Note: the PDK is modified. The flow below ran on ASAP7 with modified .lib files, in which the cells' delays, pin capacitances and power were randomly rescaled. The results are therefore not those of the original ASAP7. The other PDK files (.lef, .gds, wire RC) are unchanged.

$ cat src/rtl/grayscaler.sv
// Streams R,G,B bytes from a memory read port, converts each pixel to 8-bit
// luma and hands it downstream with a valid/ready handshake, one frame per enable.
module grayscaler #(
   parameter int N = 450,
   parameter int M = 450
) (
   input  logic       clk,
   input  logic       rst,
   input  logic       gray_enable,
   input  logic [7:0] rwm_data,
   input  logic       rwm_valid,
   output logic       pause,
   output logic [7:0] gray_data,
   output logic       gray_valid,
   input  logic       gray_ready,
   output logic       gray_done
);

   localparam int unsigned PIXELS = N * M;
   localparam int CW = $clog2(PIXELS + 1);
   localparam logic [CW-1:0] LAST_PIX = CW'(PIXELS - 1);

   typedef enum logic [2:0] {
      IDLE,
      CAPTURE,
      COMPUTE,
      OUTPUT,
      DONE
   } state_t;

   state_t        state_q, state_d;
   logic [1:0]    byteIdx_q, byteIdx_d;
   logic [CW-1:0] pixCnt_q, pixCnt_d;
   logic [7:0]    r_q, r_d;
   logic [7:0]    g_q, g_d;
   logic [7:0]    b_q, b_d;
   logic [7:0]    grayData_q, grayData_d;
   logic          grayValid_q, grayValid_d;
   logic          pause_q, pause_d;
   logic          grayDone_q, grayDone_d;
   logic [15:0]   weighted;
   logic          abort;

   // Weights sum to 256, so the rounded sum tops out at 65408 and fits 16 bits.
   assign weighted = 16'd77  * {8'h00, r_q}
                   + 16'd150 * {8'h00, g_q}
                   + 16'd29  * {8'h00, b_q}
                   + 16'd128;

   assign abort = !gray_enable &&
                  ((state_q == CAPTURE) || (state_q == COMPUTE) || (state_q == OUTPUT));

   always_comb begin
      state_d     = state_q;
      byteIdx_d   = byteIdx_q;
      pixCnt_d    = pixCnt_q;
      r_d         = r_q;
      g_d         = g_q;
      b_d         = b_q;
      grayData_d  = grayData_q;
      grayValid_d = grayValid_q;
      pause_d     = pause_q;
      grayDone_d  = 1'b0;

      if (abort) begin
         state_d     = IDLE;
         byteIdx_d   = 2'd0;
         pixCnt_d    = '0;
         grayData_d  = 8'h00;
         grayValid_d = 1'b0;
         pause_d     = 1'b0;
      end else begin
         case (state_q)
            IDLE: begin
               if (gray_enable) begin
                  state_d   = CAPTURE;
                  byteIdx_d = 2'd0;
                  pixCnt_d  = '0;
               end
            end
            CAPTURE: begin
               if (rwm_valid && !pause_q) begin
                  case (byteIdx_q)
                     2'd0:    r_d = rwm_data;
                     2'd1:    g_d = rwm_data;
                     default: b_d = rwm_data;
                  endcase
                  if (byteIdx_q == 2'd2) begin
                     byteIdx_d = 2'd0;
                     state_d   = COMPUTE;
                     pause_d   = 1'b1;
                  end else begin
                     byteIdx_d = byteIdx_q + 2'd1;
                  end
               end
            end
            COMPUTE: begin
               grayData_d  = weighted[15:8];
               grayValid_d = 1'b1;
               state_d     = OUTPUT;
            end
            OUTPUT: begin
               if (gray_ready) begin
                  grayValid_d = 1'b0;
                  pause_d     = 1'b0;
                  pixCnt_d    = pixCnt_q + 1'b1;
                  if (pixCnt_q == LAST_PIX) begin
                     state_d    = DONE;
                     grayDone_d = 1'b1;
                  end else begin
                     state_d = CAPTURE;
                  end
               end
            end
            DONE: begin
               state_d  = IDLE;
               pixCnt_d = '0;
            end
            default: state_d = IDLE;
         endcase
      end
   end

   always_ff @(posedge clk) begin
      if (rst) begin
         state_q     <= IDLE;
         byteIdx_q   <= 2'd0;
         pixCnt_q    <= '0;
         r_q         <= 8'h00;
         g_q         <= 8'h00;
         b_q         <= 8'h00;
         grayData_q  <= 8'h00;
         grayValid_q <= 1'b0;
         pause_q     <= 1'b0;
         grayDone_q  <= 1'b0;
      end else begin
         state_q     <= state_d;
         byteIdx_q   <= byteIdx_d;
         pixCnt_q    <= pixCnt_d;
         r_q         <= r_d;
         g_q         <= g_d;
         b_q         <= b_d;
         grayData_q  <= grayData_d;
         grayValid_q <= grayValid_d;
         pause_q     <= pause_d;
         grayDone_q  <= grayDone_d;
      end
   end

   assign pause      = pause_q;
   assign gray_data  = grayData_q;
   assign gray_valid = grayValid_q;
   assign gray_done  = grayDone_q;

endmodule

$ cat config.mk
export PLATFORM = asap7
export DESIGN_NAME = grayscaler
export DESIGN_NICKNAME = d
export VERILOG_FILES = /design/src/rtl/grayscaler.sv
export SDC_FILE = /design/constraint.sdc
export NUM_CORES = 1
export LEC_CHECK = 0
export BUFFER_PORTS_ARGS = -buffer_cell BUFx2_ASAP7_75t_R
export CORE_ASPECT_RATIO = 0.5
export CORE_UTILIZATION = 40
export CORNER = TC
export DETAILED_ROUTE_END_ITERATION = 10
export HOLD_SLACK_MARGIN = 8.0
export PLACE_DENSITY = 0.55
export SLEW_MARGIN = 10
export SYNTH_ARGS = -nofsm -noshare
export SYNTH_HDL_FRONTEND = slang
export SYNTH_SLANG_ARGS = --single-unit
export TC_NLDM_LIB_FILES = /design/modified/asap7sc7p5t_AO_RVT_TT_nldm_211120.lib /design/modified/asap7sc7p5t_INVBUF_RVT_TT_nldm_220122.lib /design/modified/asap7sc7p5t_OA_RVT_TT_nldm_211120.lib /design/modified/asap7sc7p5t_SIMPLE_RVT_TT_nldm_211120.lib /design/modified/asap7sc7p5t_SEQ_RVT_TT_nldm_220123.lib
$ cat constraint.sdc
# times in ps, capacitances in fF
create_clock -name clk -period 3180 [get_ports clk]
set_clock_uncertainty 15 [all_clocks]
set_input_delay 636 -clock clk [delete_from_list [all_inputs] [get_ports clk]]
set_output_delay 636 -clock clk [all_outputs]
set_load 3 [all_outputs]
$ cat asap7_excerpts/config.mk
# Some lines of asap7/config.mk
# A value set with ?= is a default, which the design's own settings replace.
export DONT_USE_CELLS          = *x1p*_ASAP7* *xp*_ASAP7*
export DONT_USE_CELLS          += SDF* ICG*
export IO_PLACER_H             ?= M4
export IO_PLACER_V             ?= M5
export PLACE_DENSITY ?= 0.60
export MIN_ROUTING_LAYER       ?= M2
export MIN_CLK_ROUTING_LAYER   ?= M4
export MAX_ROUTING_LAYER       ?= M7
$ cat asap7_excerpts/tech.lef
# Some lines of asap7/lef/asap7_tech_1x_201209.lef
LAYER M1
  TYPE ROUTING ;
  DIRECTION VERTICAL ;
  PITCH 0.036 ;
  WIDTH 0.018 ;
END M1
LAYER M2
  TYPE ROUTING ;
  DIRECTION HORIZONTAL ;
  WIDTH 0.018 ;
  PITCH 0.045 0.036 ;
END M2
LAYER M3
  TYPE ROUTING ;
  DIRECTION VERTICAL ;
  PITCH 0.036 ;
  WIDTH 0.018 ;
END M3
LAYER M4
  TYPE ROUTING ;
  DIRECTION HORIZONTAL ;
  PITCH 0.048 ;
  WIDTH 0.024 ;
END M4
LAYER M5
  TYPE ROUTING ;
  DIRECTION VERTICAL ;
  PITCH 0.048 ;
  WIDTH 0.024 ;
END M5
LAYER M6
  TYPE ROUTING ;
  DIRECTION HORIZONTAL ;
  PITCH 0.064 ;
  WIDTH 0.032 ;
END M6
LAYER M7
  TYPE ROUTING ;
  DIRECTION VERTICAL ;
  PITCH 0.064 ;
  WIDTH 0.032 ;
  TYPE ROUTING ;
  DIRECTION VERTICAL ;
END M7
# Some lines of asap7/lef/asap7sc7p5t_28_R_1x_220121a.lef
SITE asap7sc7p5t
  CLASS CORE ;
  SIZE 0.054 BY 0.270 ;
END asap7sc7p5t
$ cat asap7_excerpts/setRC.tcl
# Some lines of asap7/setRC.tcl
# kohm/um and fF/um, for estimates until the routed wires are extracted.
set_layer_rc -layer M2 -resistance 4.62311E-02 -capacitance 1.84542E-01
set_layer_rc -layer M3 -resistance 3.63251E-02 -capacitance 1.53955E-01
set_layer_rc -layer M4 -resistance 2.03083E-02 -capacitance 1.89434E-01
set_layer_rc -layer M5 -resistance 1.93005E-02 -capacitance 1.71593E-01
set_layer_rc -layer M6 -resistance 1.18619E-02 -capacitance 1.76146E-01
set_layer_rc -layer M7 -resistance 1.25311E-02 -capacitance 1.47030E-01
set_wire_rc -signal -resistance 3.23151E-02 -capacitance 1.73323E-01
set_wire_rc -clock -resistance 5.13971E-02 -capacitance 1.44549E-01
$ cat asap7_excerpts/modified/cells.lib
/* modified .lib: these are not the original PDK's values */
/* Excerpt of the modified library that the flow read. It holds, for a selection of cell families,
   the type with the most instances after synthesis of run 1. It also covers part of the worst setup
   path after layout of run 1. Delay tables are given for some arcs of that path, cut to the rows
   and columns near its slews and loads. Where several tables fit an arc's edges, the slowest sets
   its delay; tables that set no delay on this path are left out. The other tables are samples, cut
   to their first index points. All files have the units and conditions of the first. Everything
   else is left out. */
/* /design/modified/asap7sc7p5t_AO_RVT_TT_nldm_211120.lib (modified) */
library (asap7sc7p5t_AO_RVT_TT_nldm_211120) {
  delay_model : table_lookup;
  capacitive_load_unit (1,ff);
  leakage_power_unit : "1pW";
  time_unit : "1ps";
  voltage_unit : "1V";
  nom_voltage : 0.7;
  lu_table_template (delay_template_7x7_x1) {
    variable_1 : input_net_transition;
    variable_2 : total_output_net_capacitance;
  }
  cell (AO21x1_ASAP7_75t_R) {
    area : 0.08748;
    leakage_power () {
      value : 132.253;
    }
    pin (Y) {
      direction : output;
      function : "(A1 * A2) + (B)";
      max_capacitance : 46.08;
      timing () {
        related_pin : "A1";
        timing_sense : positive_unate;
        timing_type : combinational;
        cell_rise (delay_template_7x7_x1) {
          index_1 ("5, 10, 20");
          index_2 ("0.72, 1.44");
          values ( \
            "12.2848, 14.696", \
            "13.1011, 15.5111", \
            "14.6005, 17.0131" \
          );
        }
      }
    }
    pin (A1) {
      direction : input;
      capacitance : 0.778435;
      rise_capacitance : 0.778435;
      fall_capacitance : 0.766471;
    }
    pin (A2) {
      direction : input;
      capacitance : 0.798028;
      rise_capacitance : 0.798028;
      fall_capacitance : 0.797454;
    }
    pin (B) {
      direction : input;
      capacitance : 0.799032;
      rise_capacitance : 0.790314;
      fall_capacitance : 0.799032;
    }
  }
}
/* /design/modified/asap7sc7p5t_INVBUF_RVT_TT_nldm_220122.lib (modified) */
library (asap7sc7p5t_INVBUF_RVT_TT_nldm_211120) {
  lu_table_template (delay_template_7x7_x1) {
    variable_1 : input_net_transition;
    variable_2 : total_output_net_capacitance;
  }
  cell (BUFx2_ASAP7_75t_R) {
    area : 0.0729;
    leakage_power () {
      value : 316.508;
    }
    pin (Y) {
      direction : output;
      function : "A";
      max_capacitance : 92.16;
      timing () {
        related_pin : "A";
        timing_sense : positive_unate;
        timing_type : combinational;
        cell_rise (delay_template_7x7_x1) {
          index_1 ("5, 10, 20");
          index_2 ("1.44, 2.88, 5.76");
          values ( \
            "21.5953, 25.8233, 33.4423", \
            "23.8621, 28.0014, 35.7599", \
            "27.9817, 32.1489, 39.7342" \
          );
        }
      }
    }
    pin (A) {
      direction : input;
      capacitance : 0.646478;
      rise_capacitance : 0.646478;
      fall_capacitance : 0.646418;
    }
  }
  cell (INVx1_ASAP7_75t_R) {
    area : 0.04374;
    leakage_power () {
      value : 108.968;
    }
    pin (Y) {
      direction : output;
      function : "!A";
      max_capacitance : 46.08;
      timing () {
        related_pin : "A";
        timing_sense : negative_unate;
        timing_type : combinational;
        cell_fall (delay_template_7x7_x1) {
          index_1 ("40, 80, 160, 320");
          index_2 ("1.44, 2.88");
          values ( \
            "18.892, 26.0582", \
            "25.141, 35.1884", \
            "33.1132, 47.0274", \
            "42.9288, 62.1002" \
          );
        }
      }
    }
    pin (A) {
      direction : input;
      capacitance : 0.905095;
      rise_capacitance : 0.905095;
      fall_capacitance : 0.904685;
    }
  }
}
/* /design/modified/asap7sc7p5t_OA_RVT_TT_nldm_211120.lib (modified) */
library (asap7sc7p5t_OA_RVT_TT_nldm_211120) {
  lu_table_template (delay_template_7x7_x1) {
    variable_1 : input_net_transition;
    variable_2 : total_output_net_capacitance;
  }
  cell (OA211x2_ASAP7_75t_R) {
    area : 0.11664;
    leakage_power () {
      value : 334.321;
    }
    pin (Y) {
      direction : output;
      function : "(A1 * B * C) + (A2 * B * C)";
      max_capacitance : 92.16;
    }
    pin (A1) {
      direction : input;
      capacitance : 0.678448;
      rise_capacitance : 0.671541;
      fall_capacitance : 0.678448;
    }
    pin (A2) {
      direction : input;
      capacitance : 0.718502;
      rise_capacitance : 0.718145;
      fall_capacitance : 0.718502;
    }
    pin (B) {
      direction : input;
      capacitance : 0.547399;
      rise_capacitance : 0.547399;
      fall_capacitance : 0.538693;
    }
    pin (C) {
      direction : input;
      capacitance : 0.562191;
      rise_capacitance : 0.562191;
      fall_capacitance : 0.55024;
    }
  }
  cell (OA21x2_ASAP7_75t_R) {
    area : 0.10206;
    pin (Y) {
      direction : output;
      function : "(A1 * B) + (A2 * B)";
      max_capacitance : 92.16;
      timing () {
        related_pin : "A2";
        timing_sense : positive_unate;
        timing_type : combinational;
        cell_rise (delay_template_7x7_x1) {
          index_1 ("10, 20, 40, 80");
          index_2 ("1.44, 2.88, 5.76");
          values ( \
            "21.7393, 25.3764, 31.6728", \
            "24.8307, 28.501, 34.7913", \
            "30.1533, 33.8739, 40.2109", \
            "37.1467, 40.8956, 47.2836" \
          );
        }
      }
    }
    pin (A1) {
      direction : input;
      capacitance : 0.771011;
      rise_capacitance : 0.760532;
      fall_capacitance : 0.771011;
    }
    pin (A2) {
      direction : input;
      capacitance : 0.812998;
      rise_capacitance : 0.811654;
      fall_capacitance : 0.812998;
    }
    pin (B) {
      direction : input;
      capacitance : 0.795989;
      rise_capacitance : 0.795989;
      fall_capacitance : 0.785504;
    }
  }
}
/* /design/modified/asap7sc7p5t_SIMPLE_RVT_TT_nldm_211120.lib (modified) */
library (asap7sc7p5t_SIMPLE_RVT_TT_nldm_211120) {
  lu_table_template (delay_template_7x7_x1) {
    variable_1 : input_net_transition;
    variable_2 : total_output_net_capacitance;
  }
  power_lut_template (power_template_7x7_x1) {
    variable_1 : input_transition_time;
    variable_2 : total_output_net_capacitance;
  }
  cell (AND2x2_ASAP7_75t_R) {
    area : 0.08748;
    leakage_power () {
      value : 220.185;
    }
    pin (Y) {
      direction : output;
      function : "(A * B)";
      max_capacitance : 92.16;
      timing () {
        related_pin : "A";
        timing_sense : positive_unate;
        timing_type : combinational;
        cell_fall (delay_template_7x7_x1) {
          index_1 ("80, 160, 320");
          index_2 ("2.88, 5.76, 11.52");
          values ( \
            "47.7197, 53.59, 63.9769", \
            "62.8209, 69.0501, 79.5753", \
            "83.6946, 90.5894, 101.623" \
          );
        }
      }
    }
    pin (A) {
      direction : input;
      capacitance : 0.526825;
      rise_capacitance : 0.526825;
      fall_capacitance : 0.512412;
    }
    pin (B) {
      direction : input;
      capacitance : 0.573691;
      rise_capacitance : 0.573367;
      fall_capacitance : 0.573691;
    }
  }
  cell (FAx1_ASAP7_75t_R) {
    area : 0.20412;
    leakage_power () {
      value : 227.042;
    }
    pin (CON) {
      direction : output;
      function : "(!A * !B) + (!A * !CI) + (!B * !CI)";
      max_capacitance : 46.08;
      internal_power () {
        related_pin : "CI";
        when : "(!A * B)";
        rise_power (power_template_7x7_x1) {
          index_1 ("5, 10");
          index_2 ("0.72, 1.44, 2.88");
          values ( \
            "0.240151, 0.241084, 0.241967", \
            "0.238453, 0.239273, 0.24036" \
          );
        }
      }
    }
    pin (SN) {
      direction : output;
      function : "(A * B * !CI) + (A * !B * CI) + (!A * B * CI) + (!A * !B * !CI)";
      max_capacitance : 46.08;
    }
    pin (A) {
      direction : input;
      capacitance : 2.55774;
      rise_capacitance : 2.55261;
      fall_capacitance : 2.55774;
    }
    pin (B) {
      direction : input;
      capacitance : 2.79539;
      rise_capacitance : 2.7942;
      fall_capacitance : 2.79539;
    }
    pin (CI) {
      direction : input;
      capacitance : 2.09224;
      rise_capacitance : 2.08922;
      fall_capacitance : 2.09224;
    }
  }
  cell (MAJx2_ASAP7_75t_R) {
    area : 0.13122;
    pin (Y) {
      direction : output;
      function : "(A * B) + (A * C) + (B * C)";
      max_capacitance : 92.16;
      timing () {
        related_pin : "B";
        timing_sense : positive_unate;
        timing_type : combinational;
        when : "(!A * C)";
        cell_rise (delay_template_7x7_x1) {
          index_1 ("80, 160");
          index_2 ("1.44, 2.88");
          values ( \
            "57.0605, 62.1595", \
            "72.0043, 77.3144" \
          );
        }
      }
    }
    pin (A) {
      direction : input;
      capacitance : 0.836665;
      rise_capacitance : 0.836156;
      fall_capacitance : 0.836665;
    }
    pin (B) {
      direction : input;
      capacitance : 1.57879;
      rise_capacitance : 1.56628;
      fall_capacitance : 1.57879;
    }
    pin (C) {
      direction : input;
      capacitance : 1.34261;
      rise_capacitance : 1.34261;
      fall_capacitance : 1.34145;
    }
  }
  cell (NAND2x1_ASAP7_75t_R) {
    area : 0.08748;
    leakage_power () {
      value : 145.977;
    }
    pin (Y) {
      direction : output;
      function : "(!A) + (!B)";
      max_capacitance : 46.08;
      timing () {
        related_pin : "B";
        timing_sense : negative_unate;
        timing_type : combinational;
        cell_fall (delay_template_7x7_x1) {
          index_1 ("10, 20");
          index_2 ("0.72, 1.44");
          values ( \
            "8.87667, 11.1992", \
            "11.1352, 14.2886" \
          );
        }
      }
    }
    pin (A) {
      direction : input;
      capacitance : 1.29714;
      rise_capacitance : 1.29714;
      fall_capacitance : 1.2497;
    }
    pin (B) {
      direction : input;
      capacitance : 1.29733;
      rise_capacitance : 1.29538;
      fall_capacitance : 1.29733;
    }
  }
  cell (NOR2x1_ASAP7_75t_R) {
    area : 0.08748;
    leakage_power () {
      value : 167.408;
    }
    pin (Y) {
      direction : output;
      function : "(!A * !B)";
      max_capacitance : 46.08;
      timing () {
        related_pin : "A";
        timing_sense : negative_unate;
        timing_type : combinational;
        cell_rise (delay_template_7x7_x1) {
          index_1 ("5, 10, 20");
          index_2 ("0.72, 1.44");
          values ( \
            "11.1104, 14.469", \
            "12.9104, 16.2955", \
            "15.7682, 19.535" \
          );
        }
      }
    }
    pin (A) {
      direction : input;
      capacitance : 1.07146;
      rise_capacitance : 1.03121;
      fall_capacitance : 1.07146;
    }
    pin (B) {
      direction : input;
      capacitance : 1.08838;
      rise_capacitance : 1.08838;
      fall_capacitance : 1.08574;
    }
  }
  cell (OR3x1_ASAP7_75t_R) {
    area : 0.08748;
    leakage_power () {
      value : 168.925;
    }
    pin (Y) {
      direction : output;
      function : "(A) + (B) + (C)";
      max_capacitance : 46.08;
      timing () {
        related_pin : "A";
        timing_sense : positive_unate;
        timing_type : combinational;
        cell_rise (delay_template_7x7_x1) {
          index_1 ("5, 10");
          index_2 ("0.72, 1.44");
          values ( \
            "9.57938, 11.7828", \
            "10.7859, 12.9851" \
          );
        }
      }
    }
    pin (A) {
      direction : input;
      capacitance : 0.875433;
      rise_capacitance : 0.875433;
      fall_capacitance : 0.87233;
    }
    pin (B) {
      direction : input;
      capacitance : 0.818532;
      rise_capacitance : 0.80178;
      fall_capacitance : 0.818532;
    }
    pin (C) {
      direction : input;
      capacitance : 0.818955;
      rise_capacitance : 0.80064;
      fall_capacitance : 0.818955;
    }
  }
  cell (XNOR2x2_ASAP7_75t_R) {
    area : 0.16038;
    leakage_power () {
      value : 359.536;
    }
    pin (Y) {
      direction : output;
      function : "(A * B) + (!A * !B)";
      max_capacitance : 92.16;
      internal_power () {
        related_pin : "B";
        when : "!A";
        rise_power (power_template_7x7_x1) {
          index_1 ("5, 10, 20");
          index_2 ("1.44, 2.88, 5.76");
          values ( \
            "0.509279, 0.51743, 0.52544", \
            "0.505161, 0.512975, 0.520692", \
            "0.499098, 0.506912, 0.515067" \
          );
        }
      }
    }
    pin (A) {
      direction : input;
      capacitance : 1.21582;
      rise_capacitance : 1.21049;
      fall_capacitance : 1.21582;
    }
    pin (B) {
      direction : input;
      capacitance : 1.17544;
      rise_capacitance : 1.17544;
      fall_capacitance : 1.04471;
    }
  }
  cell (XOR2x2_ASAP7_75t_R) {
    area : 0.16038;
    pin (Y) {
      direction : output;
      function : "(A * !B) + (!A * B)";
      max_capacitance : 92.16;
      timing () {
        related_pin : "A";
        timing_sense : positive_unate;
        timing_type : combinational;
        when : "!B";
        cell_fall (delay_template_7x7_x1) {
          index_1 ("80, 160, 320");
          index_2 ("1.44, 2.88");
          values ( \
            "55.3253, 59.76", \
            "71.2998, 76.143", \
            "93.2413, 98.7254" \
          );
        }
      }
    }
    pin (A) {
      direction : input;
      capacitance : 1.15105;
      rise_capacitance : 1.04893;
      fall_capacitance : 1.15105;
    }
    pin (B) {
      direction : input;
      capacitance : 1.21504;
      rise_capacitance : 1.21504;
      fall_capacitance : 1.20542;
    }
  }
}
/* /design/modified/asap7sc7p5t_SEQ_RVT_TT_nldm_220123.lib (modified) */
library (asap7sc7p5t_SEQ_RVT_TT_nldm_220123) {
  lu_table_template (delay_template_7x7) {
    variable_1 : input_net_transition;
    variable_2 : total_output_net_capacitance;
  }
  power_lut_template (passive_power_template_7x1) {
    variable_1 : input_transition_time;
  }
  cell (DFFHQNx1_ASAP7_75t_R) {
    area : 0.2916;
    leakage_power () {
      value : 461.771;
    }
    pin (QN) {
      direction : output;
      function : "IQN";
      max_capacitance : 46.08;
      timing () {
        related_pin : "CLK";
        timing_sense : non_unate;
        timing_type : rising_edge;
        cell_rise (delay_template_7x7) {
          index_1 ("20, 40");
          index_2 ("11.52, 23.04");
          values ( \
            "81.3024, 117.824", \
            "85.6368, 122.146" \
          );
        }
      }
    }
    pin (CLK) {
      direction : input;
      capacitance : 0.479483;
      rise_capacitance : 0.479212;
      fall_capacitance : 0.479483;
      internal_power () {
        when : "(!D * !QN)";
        fall_power (passive_power_template_7x1) {
          index_1 ("5, 10");
          values ( \
            "0.487761, 0.484844" \
          );
        }
      }
    }
    pin (D) {
      direction : input;
      capacitance : 0.56441;
      rise_capacitance : 0.56441;
      fall_capacitance : 0.561263;
    }
    ff (IQN,IQNN) {
      clocked_on : "CLK";
      next_state : "!D";
    }
  }
}
The following results are with the modified .lib, not the original.
======== After elaboration in Yosys (flattened, before gate mapping) ========
Index checks and enable logic that the tools add are counted.
word-level totals
  register bits ........................... 58
  bits in latches ......................... 0
  RAM bits ................................ 0
  bits in read-only memories .............. 0
  bits of input ports ..................... 13
  output and inout port bits .............. 11
  word-level logic and storage cells ...... 75
  memories kept ........................... 0
cells by class
  add/sub/neg operators ................... 5
  multipliers ............................. 3
  div/mod/pow operators ................... 0
  magnitude comparators ................... 0
  equality and inequality tests ........... 11
  shift-type cells ........................ 0
  mux-type cells .......................... 19
  bitwise logic cells ..................... 4
  reduce and logical (&&, ||, !) cells .... 23
operators with widths
  kind                     number
  $pmux W18 S3             1
  $mux W18                 2
  $mul A7 B8 Y15 const A   2
  $reduce_and A4 Y1        5
  $add A18 B1 Y18 const B  1
  $eq A18 B18 Y1 const B   1
  $add A15 B16 Y16         1
  $add A16 B13 Y16         1
  $add A16 B8 Y16 const B  1
  $mux W3                  5
  $mul A5 B8 Y13 const A   1
  $pmux W3 S4              1
  $eq A3 B2 Y1 const B     2
  $mux W2                  3
  $reduce_and A3 Y1        2
  $reduce_bool A2 Y1       3
  $mux W1                  4
  $ne A2 B1 Y1 const B     2
  $ne A2 B2 Y1 const B     2
  $not A1 Y1               4
  $pmux W1 S2              2
  $pmux W2 S2              1
  $reduce_or A2 Y1         2
  $reduce_or A4 Y1         1
  12 further kinds         15

======== Depth between registers and ports, before layout ========
Gate-level depths: netlist of run 1.
  depth in word-level cells ............... 6
  depth in mapped cells ................... 29
  gate-level depth less buffers ........... 28

======== Least setup slack after synthesis of run 1 ========
Ideal clock, no wire load.
  path kind ............................... reg-to-reg
  start point ............................. register g_q[4]
  end point ............................... register grayData_q[6] (netlist: gray_data[6])
  setup time .............................. 5.4 ps
  arrival time ............................ 1412.2 ps
  data required time ...................... 3159.6 ps
  slack ................................... 1747.4 ps
  stages on the path, launching flop included .. 25
  buffers on the path ..................... 0
  clock period less this slack ............ 1432.6 ps
  cell sequence ........................... DFFHQNx1 -> FAx1 -> XNOR2x2 -> FAx1 -> AND2x2 -> INVx1 -> NAND2x1 -> XNOR2x2 -> FAx1 -> FAx1 -> INVx1 -> FAx1 -> INVx1 -> FAx1 -> XOR2x2 -> FAx1 -> INVx1 -> FAx1 -> MAJx2 -> OA21x2 -> MAJx2 -> OA21x2 -> XNOR2x2 -> XNOR2x1 -> OA211x2
between the ends
  word-level cells in the longest chain between the ends .. 4
RTL lines
  item                      RTL line  text
  start: declaration        35        logic [7:0] g_q, g_d;
  start signal: assignment  141       g_q <= g_d;
  $mul A7 B8 Y15            46        + 16'd150 * {8'h00, g_q}
  $add A15 B16 Y16          46
  $add A16 B13 Y16          47        + 16'd29 * {8'h00, b_q}
  $add A16 B8 Y16           48        + 16'd128;
  end signal: assignment    143       grayData_q <= grayData_d;
  end: declaration          37        logic [7:0] grayData_q, grayData_d;
No other way between the ends.
A chain may end at the register's enable or synchronous reset.

======== Worst setup path in the final report of run 1 ========
Same ends and word-level chain as after synthesis.

======== Cells and area after synthesis of run 1, for the excerpt's cell types ========
cells by type
  library cell                   number  total area (sq um)
  INVx1                          84      3.674
  DFFHQNx1                       58      16.913
  XNOR2x2                        52      8.340
  FAx1                           50      10.206
  NAND2x1                        47      4.112
  OA211x2                        39      4.549
  OA21x2                         36      3.674
  NOR2x1                         36      3.149
  BUFx2                          34      2.479
  AO21x1                         33      2.887
  AND2x2                         28      2.449
  OR3x1                          28      2.449
  XOR2x2                         25      4.010
  MAJx2                          14      1.837
  types not in the excerpt (25)  104     11.416
  all cells                      668     82.144

======== Worst setup path after layout of run 1, arc by arc ========
Loads are pin plus wire capacitance. Wire resistance can move a delay away from a plain table lookup.
launch
  path kind ............................... reg-to-reg
  clock arrival at the launching flip-flop .. 85.1 ps
arc by arc
  library cell   pins     transitions  wire delay to the input (ps)  slew at the input (ps)  load (fF)  cell delay (ps)
  DFFHQNx1       CLK->QN  rise->rise   0.0                           25.2                    18.02      102.2
  FAx1           B->SN    rise->fall   2.1                           138.1                   4.58       199.1
  XNOR2x2        A->Y     fall->fall   0.4                           183.0                   2.20       68.6
  FAx1           CI->CON  fall->rise   0.1                           21.4                    5.14       77.9
  FAx1           CON->SN  rise->fall   0.0                           155.4                   2.10       61.2
  AND2x2         A->Y     fall->fall   0.1                           92.9                    3.48       51.3
  INVx1          A->Y     fall->rise   0.2                           20.4                    1.33       15.7
  NAND2x1        B->Y     rise->fall   0.1                           18.1                    1.07       12.1
  XNOR2x2        B->Y     fall->fall   0.1                           13.7                    2.63       36.4
  FAx1           CI->CON  fall->rise   0.5                           19.2                    2.84       53.0
  FAx1           CON->SN  rise->fall   0.0                           95.2                    2.31       52.0
  FAx1           CI->CON  fall->rise   0.3                           96.5                    0.94       58.1
  (+6 left out)  -        -            -                             -                       -          -
  FAx1           CON->SN  rise->fall   0.0                           95.4                    2.06       49.5
  XOR2x2         A->Y     fall->fall   0.1                           86.6                    2.85       60.9
  FAx1           B->CON   fall->rise   0.2                           21.9                    4.41       73.1
  INVx1          A->Y     rise->fall   0.2                           128.0                   2.20       36.3
  FAx1           CI->CON  fall->rise   0.2                           44.3                    4.68       83.1
  MAJx2          B->Y     rise->rise   0.3                           135.4                   0.93       65.5
  OA21x2         A2->Y    rise->rise   0.1                           20.9                    2.67       28.1
  MAJx2          C->Y     rise->rise   0.2                           17.7                    0.97       33.4
  OA21x2         A2->Y    rise->rise   0.1                           14.8                    1.26       22.8
  XNOR2x2        A->Y     rise->fall   0.1                           11.3                    1.92       43.3
  XNOR2x1        B->Y     fall->fall   0.1                           16.0                    0.77       25.1
  OA211x2        A2->Y    fall->fall   0.0                           17.9                    0.64       32.6
end of the path
  arrival time ............................ 1654.3 ps
  data required time ...................... 3246.0 ps
  slack ................................... 1591.7 ps

The following results are with the modified .lib, not the original.
==> impl_metrics.py, run 1 <==
metrics = {
    "cells_and_area": {
        "nets": 728,
        "multi_input_comb_area_um2": 58.7,
        "seqCellArea_um2": 16.9,
        "drive_gt1_frac": 0.386,
        "final_cells": 743,
        "final_util": 0.418,
        "final_cell_mix": "INVx1, DFFHQNx1, XNOR2x2",
        "syn_to_final_growth_pct": 2.73,
        "n_antenna_cell": 0,
        "final_common_cell": "INVx1",
        "n_fill_cell": 1070,
    },
    "synthesis": {
        "synthesis.nets": 731,
        "synth.cell_area_um2": 82.1,
        "avgSynthCellArea_um2": 0.123,
        "yosys_warnings": 1,
        "synthCells": 668,
        "ys.flop_type": "DFFHQNx1",
        "ys_ff_latch": 58,
        "synthArstFlopShare": 0,
        "yosysUniqueCellTypes": 39,
        "ys_seq_area_frac": 0.206,
    },
    "route": {
        "route.layer.m2.wl_um": 685,
        "dr.pass1.iters": 3,
        "drt-initial-drc-count": 122,
        "wl_m4_um": 96,
        "wl_um": 1480,
        "m3WireLength_um": 677,
        "wl_per_cell_um": 1.99,
        "vias": 5380,
        "top_layer": "M5",
        "viasPerCell": 7.24,
        "final_antenna_net_count": 0,
        "route.detailed.drc": 0,
    },
    "clock_tree": {
        "clk_pin_slew_ps": 26,
        "clock_path_buffers": 2,
        "cts_setup_buffers": 0,
        "clock-sinks": 58,
        "clk_latency_ps": 86,
        "cts_root_buf": "BUFx4",
        "htreeDepth": 3,
        "cts_tree": "done",
        "cts.repair.resized": 0,
        "cts_buffers": 9,
        "postCtsHoldBufs": 0,
    },
    "worst_setup_path": {
        "required_ps": 3246,
        "rrSetupSlack_ps": 1592,
        "slowest_delay_ps": 199,
        "crit_path_end": "gray_data[6]",
        "path_common_cell": "FAx1",
        "reg2reg_to": "gray_data[6]",
        "crit_path_top_delay_cell": "FAx1",
        "cp-startpoint": "g_q[4]",
        "worst-path-stages": 24,
        "arrival_ps": 1654,
        "critPathCaptureType": "flop",
        "critPathLaunchType": "flop",
        "r2r-start": "g_q[4]",
        "rr_worst_depth": 24,
        "path_max_fanout": 13,
        "critPathTopFamily": "adder cells",
        "path_buf_inv": 4,
        "crit_chain": "FAx1 > XNOR2x2 > FAx1 > AND2x2 > INVx1 > NAND2x1 > XNOR2x2 > FAx1 > FAx1 > INVx1 > FAx1 > INVx1 > FAx1 > XOR2x2 > FAx1 > INVx1 > FAx1 > MAJx2 > OA21x2 > MAJx2 > OA21x2 > XNOR2x2 > XNOR2x1 > OA211x2",
        "criticalPathCategory": "flop to flop",
    },
    "pwr": {
        "p_leak_nw": 144,
        "ir_worst_vdd_mv": 0.173,
        "finalPower_mw": 0.0630,
        "power_density_nw_per_um2": 746,
    },
    "sta": {
        "final_hold_viol_count": 0,
        "tightest_slew_ps": 222,
        "period_needed_ps": 1588,
        "postLayoutSetupSlackWorst_ps": 1592,
        "rsz0062_at_grt": "no",
        "final.period_utilization": 0.499,
        "drv_slew": 0,
        "fmax_mhz": 630,
        "finalSetupTns_ps": 0,
        "slew_headroom": 0.307,
        "setup_violations": 0,
    },
    "global_routing": {
        "grt_max_degree": 26,
        "grt_usage": 0.0699,
        "grt_pass1_wl_um": 2440,
        "grt_overflow": 0,
        "grt_pass1_vias": 4908,
    },
    "hold_path": {
        "hold_path_class": "flop to flop",
    },
    "job": {
        "maxCapViolCount": 0,
    },
    "die": {
        "start_util": 0.407,
        "rows": 37,
        "io_pins": 24,
        "core-area_um2": 202,
        "dieArea_um2": 270,
        "die_h_um": 12.1,
        "die_x_um": 22.3,
    },
    "placed_design": {
        "dp.cells": 728,
        "port-buffer-count": 23,
        "place_congestion": 0.562,
        "pre_cts_ws_ps": 1589,
        "hpwl_um": 1180,
    },
    "run_status": {
        "status": "completed",
    },
}
worst min-delay path: cells and delay by family (launching register included):
family             cells  cell delay (ps)
DFF                    1               48
AOI/OAI and AO/OA      2               21
synthesized netlist by cell type, drive strengths merged (14+ instances only):
cell,number,share of area
AO21,33,0.035
XNOR2,54,0.11
OA21,36,0.045
INV,84,0.045
OR2,21,0.022
NAND2,48,0.052
FA,50,0.12
OR3,28,0.030
MAJ,14,0.022
AND3,23,0.024
AND2,28,0.030
OA211,39,0.055
NOR2,36,0.038
BUF,37,0.035
XOR2,25,0.049
DFFHQN,58,0.21
cells by family after synthesis:
group,synth area share
AO/OA/AOI/OAI,0.187
AND/OR/NAND/NOR,0.227
flip-flops,0.206
adder cells (fa/ha/maj),0.147
XOR/XNOR,0.155
buffers and inverters,0.0795
final cells by class:
cell class,instances,area share
sequential,58,0.200
clock buffer,11,0.0126
timing repair buffer,23,0.0199
clock inverter,4,0.00242
tap,74,0.0256
multi-input combinational,489,0.696
inverter,84,0.0435
through the flow:
stage,hold WS [ps],cell area (um2)
floorplan,37.0,82.1
global placement,42.3,83.1
detailed placement,41.5,83.1
CTS,41.4,84.4
global route,43.7,84.4
finish,41.6,84.4
flip-flops by register name (all words and copies together) (netlist names):
name	cells
pixCnt_q	18
byteIdx_q	2
pause	1
gray_data	8
gray_done	1
b_q	8
r_q	8
state_q	3
g_q	8
gray_valid	1
per-layer routing:
metal / global-route usage / vias up
M1: - / 2094
M2: 0.178 / 3074
M3: 0.125 / 189
M4: 0.0263 / 23
M5: 0.0134 / 0
M6: 0 / 0
M7: 0 / -
how the worst min path moves through the flow:
stage | from | end | depth (start not counted)
after floorplan | gray_valid | gray_valid | 2
after global placement | gray_valid | gray_valid | 2
after detailed placement | gray_valid | gray_valid | 2
after CTS | gray_valid | gray_valid | 2
after global routing | gray_valid | gray_valid | 2
final | gray_valid | gray_valid | 2
power breakdown:
part / internal, mW / total [mW] / switching [mW] / leakage [nW]
Clock: 0.00663 / 0.0150 / 0.00832 / 3.14
Combinational: 0.0116 / 0.0257 / 0.0140 / 116
Sequential: 0.0200 / 0.0223 / 0.00235 / 25.6
No activity file was read; power rests on OpenSTA's default activity.
==> inputs of run 2 (changes only) <==
--- a/config.mk
+++ b/config.mk
@@ -5,13 +5,14 @@
 export SDC_FILE = /design/constraint.sdc
 export NUM_CORES = 1
 export LEC_CHECK = 0
+export ABC_AREA = 1
 export BUFFER_PORTS_ARGS = -buffer_cell BUFx2_ASAP7_75t_R
 export CORE_ASPECT_RATIO = 0.5
 export CORE_UTILIZATION = 40
 export CORNER = TC
 export DETAILED_ROUTE_END_ITERATION = 10
 export HOLD_SLACK_MARGIN = 8.0
-export PLACE_DENSITY = 0.55
+export PLACE_DENSITY = 0.57
 export SLEW_MARGIN = 10
 export SYNTH_ARGS = -nofsm -noshare
 export SYNTH_HDL_FRONTEND = slang
==> constraint.sdc (replaced) <==
# times in ps, capacitances in fF
create_clock -name clk -period 1420 [get_ports clk]
set_clock_uncertainty 15 [all_clocks]
set_input_delay 284 -clock clk [delete_from_list [all_inputs] [get_ports clk]]
set_output_delay 284 -clock clk [all_outputs]
set_load 3 [all_outputs]
The following results are with the modified .lib, not the original.
==> run 2 against run 1 <==
Compared with the run above: non-clock buffer count stayed put; first-iteration DRC count is 32% higher; worst setup slack worse by 1500 ps; sequential share of layout area is 0.15 points higher; synthesized area is 1.6% lower; routed wire length is 3.0% lower; utilization is 1.2 points higher; fmax is 22% higher; global-route usage is 0.17 points lower; combinational power grew to 6.7 times the previous value; cell area is 0.74% lower; final cell count is 3.5% higher; critical path type unchanged; largest cell class unchanged.
==> impl_metrics.py, run 2 <==
metrics = {
    "run_status": {
        "status": "completed",
    },
    "placed_design": {
        "hpwl_um": 1200,
        "place_congestion": 0.558,
        "place_area_um2": 82.2,
        "pre_cts_ws_ps": 111,
        "port-buffer-count": 23,
    },
    "cells_and_area": {
        "max_flop_register": "pixCnt_q",
        "final_cell_mix": "INVx1, DFFHQNx1, FAx1",
        "nets": 755,
        "final_common_cell": "INVx1",
        "syn_to_final_growth_pct": 3.64,
        "n_antenna_cell": 0,
        "largest_reg_flops": 18,
        "drive_gt1_frac": 0.296,
        "fin_area_um2": 83.8,
    },
    "clock_tree": {
        "cts_setup_buffers": 0,
        "cts_root_buf": "BUFx4",
        "cts_buffers": 9,
        "clk_pin_slew_ps": 30,
        "htreeDepth": 3,
        "clock_path_buffers": 2,
        "cts_tree": "done",
        "clock-sinks": 58,
        "postCtsHoldBufs": 0,
        "clk_latency_ps": 85,
        "cts.repair.resized": 0,
    },
    "sta": {
        "postLayoutSetupSlackWorst_ps": 117,
        "fmax_mhz": 768,
        "finalSetupTns_ps": 0,
        "slew_headroom": 0.449,
        "tightest_slew_ps": 176,
        "final_hold_viol_count": 0,
        "period_needed_ps": 1303,
        "setup_violations": 0,
        "rsz0062_at_grt": "no",
        "drv_slew": 0,
        "final.hold.worst_slack_ps": 35.0,
        "final.period_utilization": 0.917,
    },
    "route": {
        "dr.pass1.iters": 3,
        "m3WireLength_um": 670,
        "route.layer.m2.wl_um": 643,
        "wl_um": 1440,
        "wl_per_cell_um": 1.87,
        "route.detailed.drc": 0,
        "drt-initial-drc-count": 161,
        "viasPerCell": 6.92,
        "final_antenna_net_count": 0,
        "wl_m4_um": 95,
        "vias": 5323,
    },
    "synthesis": {
        "synth_top_area_share": 0.209,
        "ys_ff_latch": 58,
        "avgSynthCellArea_um2": 0.118,
        "yosys_warnings": 1,
        "synthCells": 683,
        "ys_seq_area_frac": 0.209,
        "yosysUniqueCellTypes": 42,
        "synth_common_cells": "INVx1, DFFHQNx1, FAx1",
        "synth_top_area_cell": "DFFHQNx1",
        "synth_area_leaders": "DFFHQNx1, FAx1, XOR2x2",
        "ys.flop_type": "DFFHQNx1",
        "synthesis.nets": 746,
        "synth.cell_area_um2": 80.8,
        "yosys.cell_count.top_type": "INVx1",
        "synthArstFlopShare": 0,
    },
    "die": {
        "start_util": 0.415,
        "die_h_um": 12.1,
        "rows": 36,
        "dieArea_um2": 266,
        "io_pins": 24,
        "die_x_um": 22.1,
        "core-area_um2": 195,
    },
    "worst_setup_path": {
        "critPathCaptureType": "flop",
        "criticalPathCategory": "flop to flop",
        "rr_worst_depth": 21,
        "arrival_ps": 1361,
        "critPathLaunchType": "flop",
        "path_max_fanout": 9,
        "required_ps": 1478,
    },
    "global_routing": {
        "grt_pass1_vias": 4913,
        "grt_pass1_wl_um": 2360,
        "grt_overflow": 0,
        "grt_max_degree": 25,
        "grt_usage": 0.0683,
    },
    "hold_path": {
        "hold_path_depth": 1,
        "hold_path_class": "flop to flop",
    },
    "pwr": {
        "finalPower_mw": 0.274,
        "power_density_nw_per_um2": 3270,
        "p_leak_nw": 136,
        "ir_worst_vdd_mv": 1.08,
    },
    "job": {
        "maxCapViolCount": 0,
    },
}
-- run 2: cell count changes in the layout (fill, tap and decap cells not counted), sizes merged, moves of 16 or more --
cell	previous run	this run
XOR2	25	46
OR3	28	44
XNOR2	54	12
INV	88	138
AOI21	7	23
OA21	36	15
-- run 2: routing by layer --
layer,track usage,share of wire,vias up
M1,-,-,2112
M2,0.170,0.45,3000
M3,0.127,0.47,178
M4,0.0191,0.066,33
M5,0.0165,0.019,0
M6,0,0,0
M7,0,0,-
-- run 2: logic make-up after synthesis --
kind of cell,share of synthesized area
AND/OR/NAND/NOR,0.230
flip-flops,0.209
AO/OA/AOI/OAI,0.209
adder cells (fa/ha/maj),0.133
buffers and inverters,0.103
XOR/XNOR,0.115
-- run 2: final timing paths --
check / start / to / slack, ps
max: g_q[4] / gray_data[6] / 117
min: pixCnt_q[7] / pixCnt_q[7] / 35
max reg2reg: g_q[4] / gray_data[6] / 117
min reg2reg: pixCnt_q[7] / pixCnt_q[7] / 35
-- run 2: stage by stage --
stage / util / std cells
after CTS: 0.430 / 769
after global placement: 0.422 / 753
final: 0.430 / 769
after detailed placement: 0.422 / 753
after global routing: 0.430 / 769
after floorplan: - / 683
-- run 2: worst max-delay path: stages (launching register included) --
cell and delay [ps]:
DFFHQNx1 91, FAx1 142, XNOR2x2 63, FAx1 110, XNOR2x2 70, XOR2x2 39
FAx1 104, FAx1 94, INVx1 34, FAx1 70, INVx1 29, FAx1 103
XOR2x2 64, FAx1 37, INVx1 34, FAx1 54, OA211x2 43, NOR2x1 18
AO21x1 19, AO21x1 20, OR3x1 25, AOI21x1 8
-- run 2: area by class of cell --
type	instances	area, um2
clock inverters	5	0.335
flip-flops and latches	58	16.9
fillers	1021	111
inverters	133	5.93
well taps	72	2.10
repair buffers	23	1.68
clock buffers	11	1.21
multi-input cells	467	55.6
-- run 2: report_power, final --
| part | switching, mW | total, mW | internal [mW] | leakage, nW |
|---|---|---|---|---|
| logic | 0.0992 | 0.172 | 0.0730 | 106 |
| clock network | 0.0210 | 0.0391 | 0.0180 | 4.15 |
| registers | 0.0114 | 0.0624 | 0.0509 | 25.7 |
==> inputs of run 3 (changes only) <==
--- a/config.mk
+++ b/config.mk
@@ -8,8 +8,10 @@
 export ABC_AREA = 1
 export BUFFER_PORTS_ARGS = -buffer_cell BUFx2_ASAP7_75t_R
 export CORE_ASPECT_RATIO = 0.5
+export CORE_MARGIN = 2.5
 export CORE_UTILIZATION = 40
 export CORNER = TC
+export CTS_BUF_LIST = BUFx8_ASAP7_75t_R
 export DETAILED_ROUTE_END_ITERATION = 10
 export HOLD_SLACK_MARGIN = 8.0
 export PLACE_DENSITY = 0.57
The following results are with the modified .lib, not the original.
==> run 3 against run 2 <==
Compared with the run above: cell area up 0.57%; clock power up 19%; critical endpoint unchanged; die area is 42% higher; first-iteration DRC count fell by 35%; global-route usage decreased by 2.0 points; critical path type unchanged; fmax rose by 0.18%; combinational power about the same; routed wire length grew 2.2%; sequential power about the same; register-to-register slack gained 2 ps; highest routed layer unchanged; largest power group unchanged; sequential share of layout area decreased by 0.12 points; sequential cell count did not move.
==> impl_metrics.py, run 3 (synthesis gave the netlist of run 2 again) <==
metrics = {
    "worst_setup_path": {
        "rr_worst_depth": 21,
        "crit_chain": "FAx1 > XNOR2x2 > FAx1 > XNOR2x2 > XOR2x2 > FAx1 > FAx1 > INVx1 > FAx1 > INVx1 > FAx1 > XOR2x2 > FAx1 > INVx1 > FAx1 > OA211x2 > NOR2x1 > AO21x1 > AO21x1 > OR3x1 > AOI21x1",
        "slowest_delay_ps": 143,
        "critPathLaunchType": "flop",
        "crit_path_top_delay_cell": "FAx1",
        "criticalPathCategory": "flop to flop",
        "r2r-start": "g_q[4]",
        "path_common_cell": "FAx1",
        "arrival_ps": 1346,
        "critPathCaptureType": "flop",
        "reg2reg_to": "gray_data[6]",
        "path_max_fanout": 9,
        "rrSetupSlack_ps": 120,
        "required_ps": 1466,
    },
    "sta": {
        "final.period_utilization": 0.916,
        "period_needed_ps": 1300,
        "final_hold_viol_count": 0,
        "slew_headroom": 0.432,
        "finalSetupTns_ps": 0,
        "setup_violations": 0,
        "drv_slew": 0,
        "rsz0062_at_grt": "no",
        "tightest_slew_ps": 182,
        "fmax_mhz": 769,
    },
    "clock_tree": {
        "htreeDepth": 3,
        "cts.repair.resized": 0,
        "clk_latency_ps": 72,
        "clock-sinks": 58,
        "cts_buffers": 9,
        "clk_pin_slew_ps": 19,
        "cts_tree": "done",
        "cts_setup_buffers": 0,
        "clock_path_buffers": 2,
        "postCtsHoldBufs": 0,
        "cts_root_buf": "BUFx8",
    },
    "die": {
        "rows": 36,
        "die_h_um": 15.1,
        "start_util": 0.415,
        "io_pins": 24,
        "die_x_um": 25.1,
        "core-area_um2": 195,
        "dieArea_um2": 378,
    },
    "route": {
        "route.detailed.drc": 0,
        "wl_per_cell_um": 1.91,
        "drt-initial-drc-count": 105,
        "wl_um": 1470,
        "vias": 5280,
        "dr.pass1.iters": 4,
        "final_antenna_net_count": 0,
        "viasPerCell": 6.87,
    },
    "global_routing": {
        "grt_overflow": 0,
        "grt_pass1_vias": 5055,
        "grt_pass1_wl_um": 2440,
        "grt_usage": 0.0484,
        "grt_max_degree": 25,
    },
    "placed_design": {
        "hpwl_um": 1240,
        "port-buffer-count": 23,
        "place_area_um2": 82.3,
        "place_congestion": 0.541,
    },
    "cells_and_area": {
        "final_cell_mix": "INVx1, DFFHQNx1, FAx1",
        "max_flop_register": "pixCnt_q",
        "n_antenna_cell": 0,
        "n_fill_cell": 1036,
        "fin_area_um2": 84.2,
        "nets": 756,
        "largest_reg_flops": 18,
        "seqCellArea_um2": 16.9,
        "final_common_cell": "INVx1",
        "drive_gt1_frac": 0.296,
        "multi_input_comb_area_um2": 55.6,
        "syn_to_final_growth_pct": 4.24,
    },
    "pwr": {
        "ir_worst_vdd_mv": 1.04,
        "power_density_nw_per_um2": 3340,
        "finalPower_mw": 0.281,
        "p_leak_nw": 137,
    },
    "hold_path": {
        "hold_path_depth": 1,
        "min_from": "pixCnt_q[7]",
        "hold_path_class": "flop to flop",
        "min_to": "pixCnt_q[7]",
    },
    "job": {
        "maxCapViolCount": 0,
    },
    "run_status": {
        "status": "completed",
    },
}
## run 3: changes by cell type in the layout (fill, tap and decap cells not counted)
cell    delta
BUFx8      +9
BUFx3      +1
INVx2      +2
INVx4      -1
BUFx4      -9
BUFx6f     -2
## run 3: routing by layer
metal / wire, um / share of wire / track usage
M6: 0 / 0 / 0
M7: 0 / 0 / 0
M2: 638 / 0.43 / 0.113
M4: 77 / 0.052 / 0.0110
M3: 714 / 0.49 / 0.0963
M5: 38 / 0.026 / 0.0130
## run 3: critical path: cells and delay by family, from the launching register on
family	cells	cell delay [ps]
compound gates	4	90
xor+xnor	4	235
fa+ha+maj	8	716
buf+inv	3	97
flops	1	88
simple gates	2	43
## run 3: worst max path at each step
stage,to,from,slack [ps]
floorplan,gray_data[6],g_q[4],201
global placement,gray_data[6],g_q[4],131
detailed placement,gray_data[6],g_q[4],113
CTS,gray_data[6],g_q[4],116
global route,gray_data[6],g_q[4],62
finish,gray_data[6],g_q[4],120
## run 3: layout make-up
| class | instances | area share |
|---|---|---|
| multi-input combinational | 467 | 0.660 |
| sequential | 58 | 0.201 |
| inverter | 133 | 0.0704 |
| tap | 72 | 0.0249 |
| timing repair buffer | 24 | 0.0209 |
| clock buffer | 9 | 0.0187 |
| clock inverter | 6 | 0.00433 |
## run 3: per-stage QoR
stage                     std cells  worst slack, ps  hold slack [ps]   util
final                           769              120             35.4  0.433
after global routing            769             62.0             38.7  0.433
after CTS                       769              116             35.3  0.433
after detailed placement        754              113             34.4  0.423
after global placement          754              131             34.4  0.423
after floorplan                 683              201             32.6      -
## run 3: report_power, final
group,internal [mW],total [mW],switching (mW)
sequential,0.0512,0.0626,0.0114
combinational,0.0732,0.172,0.0991
clock,0.0252,0.0465,0.0213
total,0.150,0.281,0.132
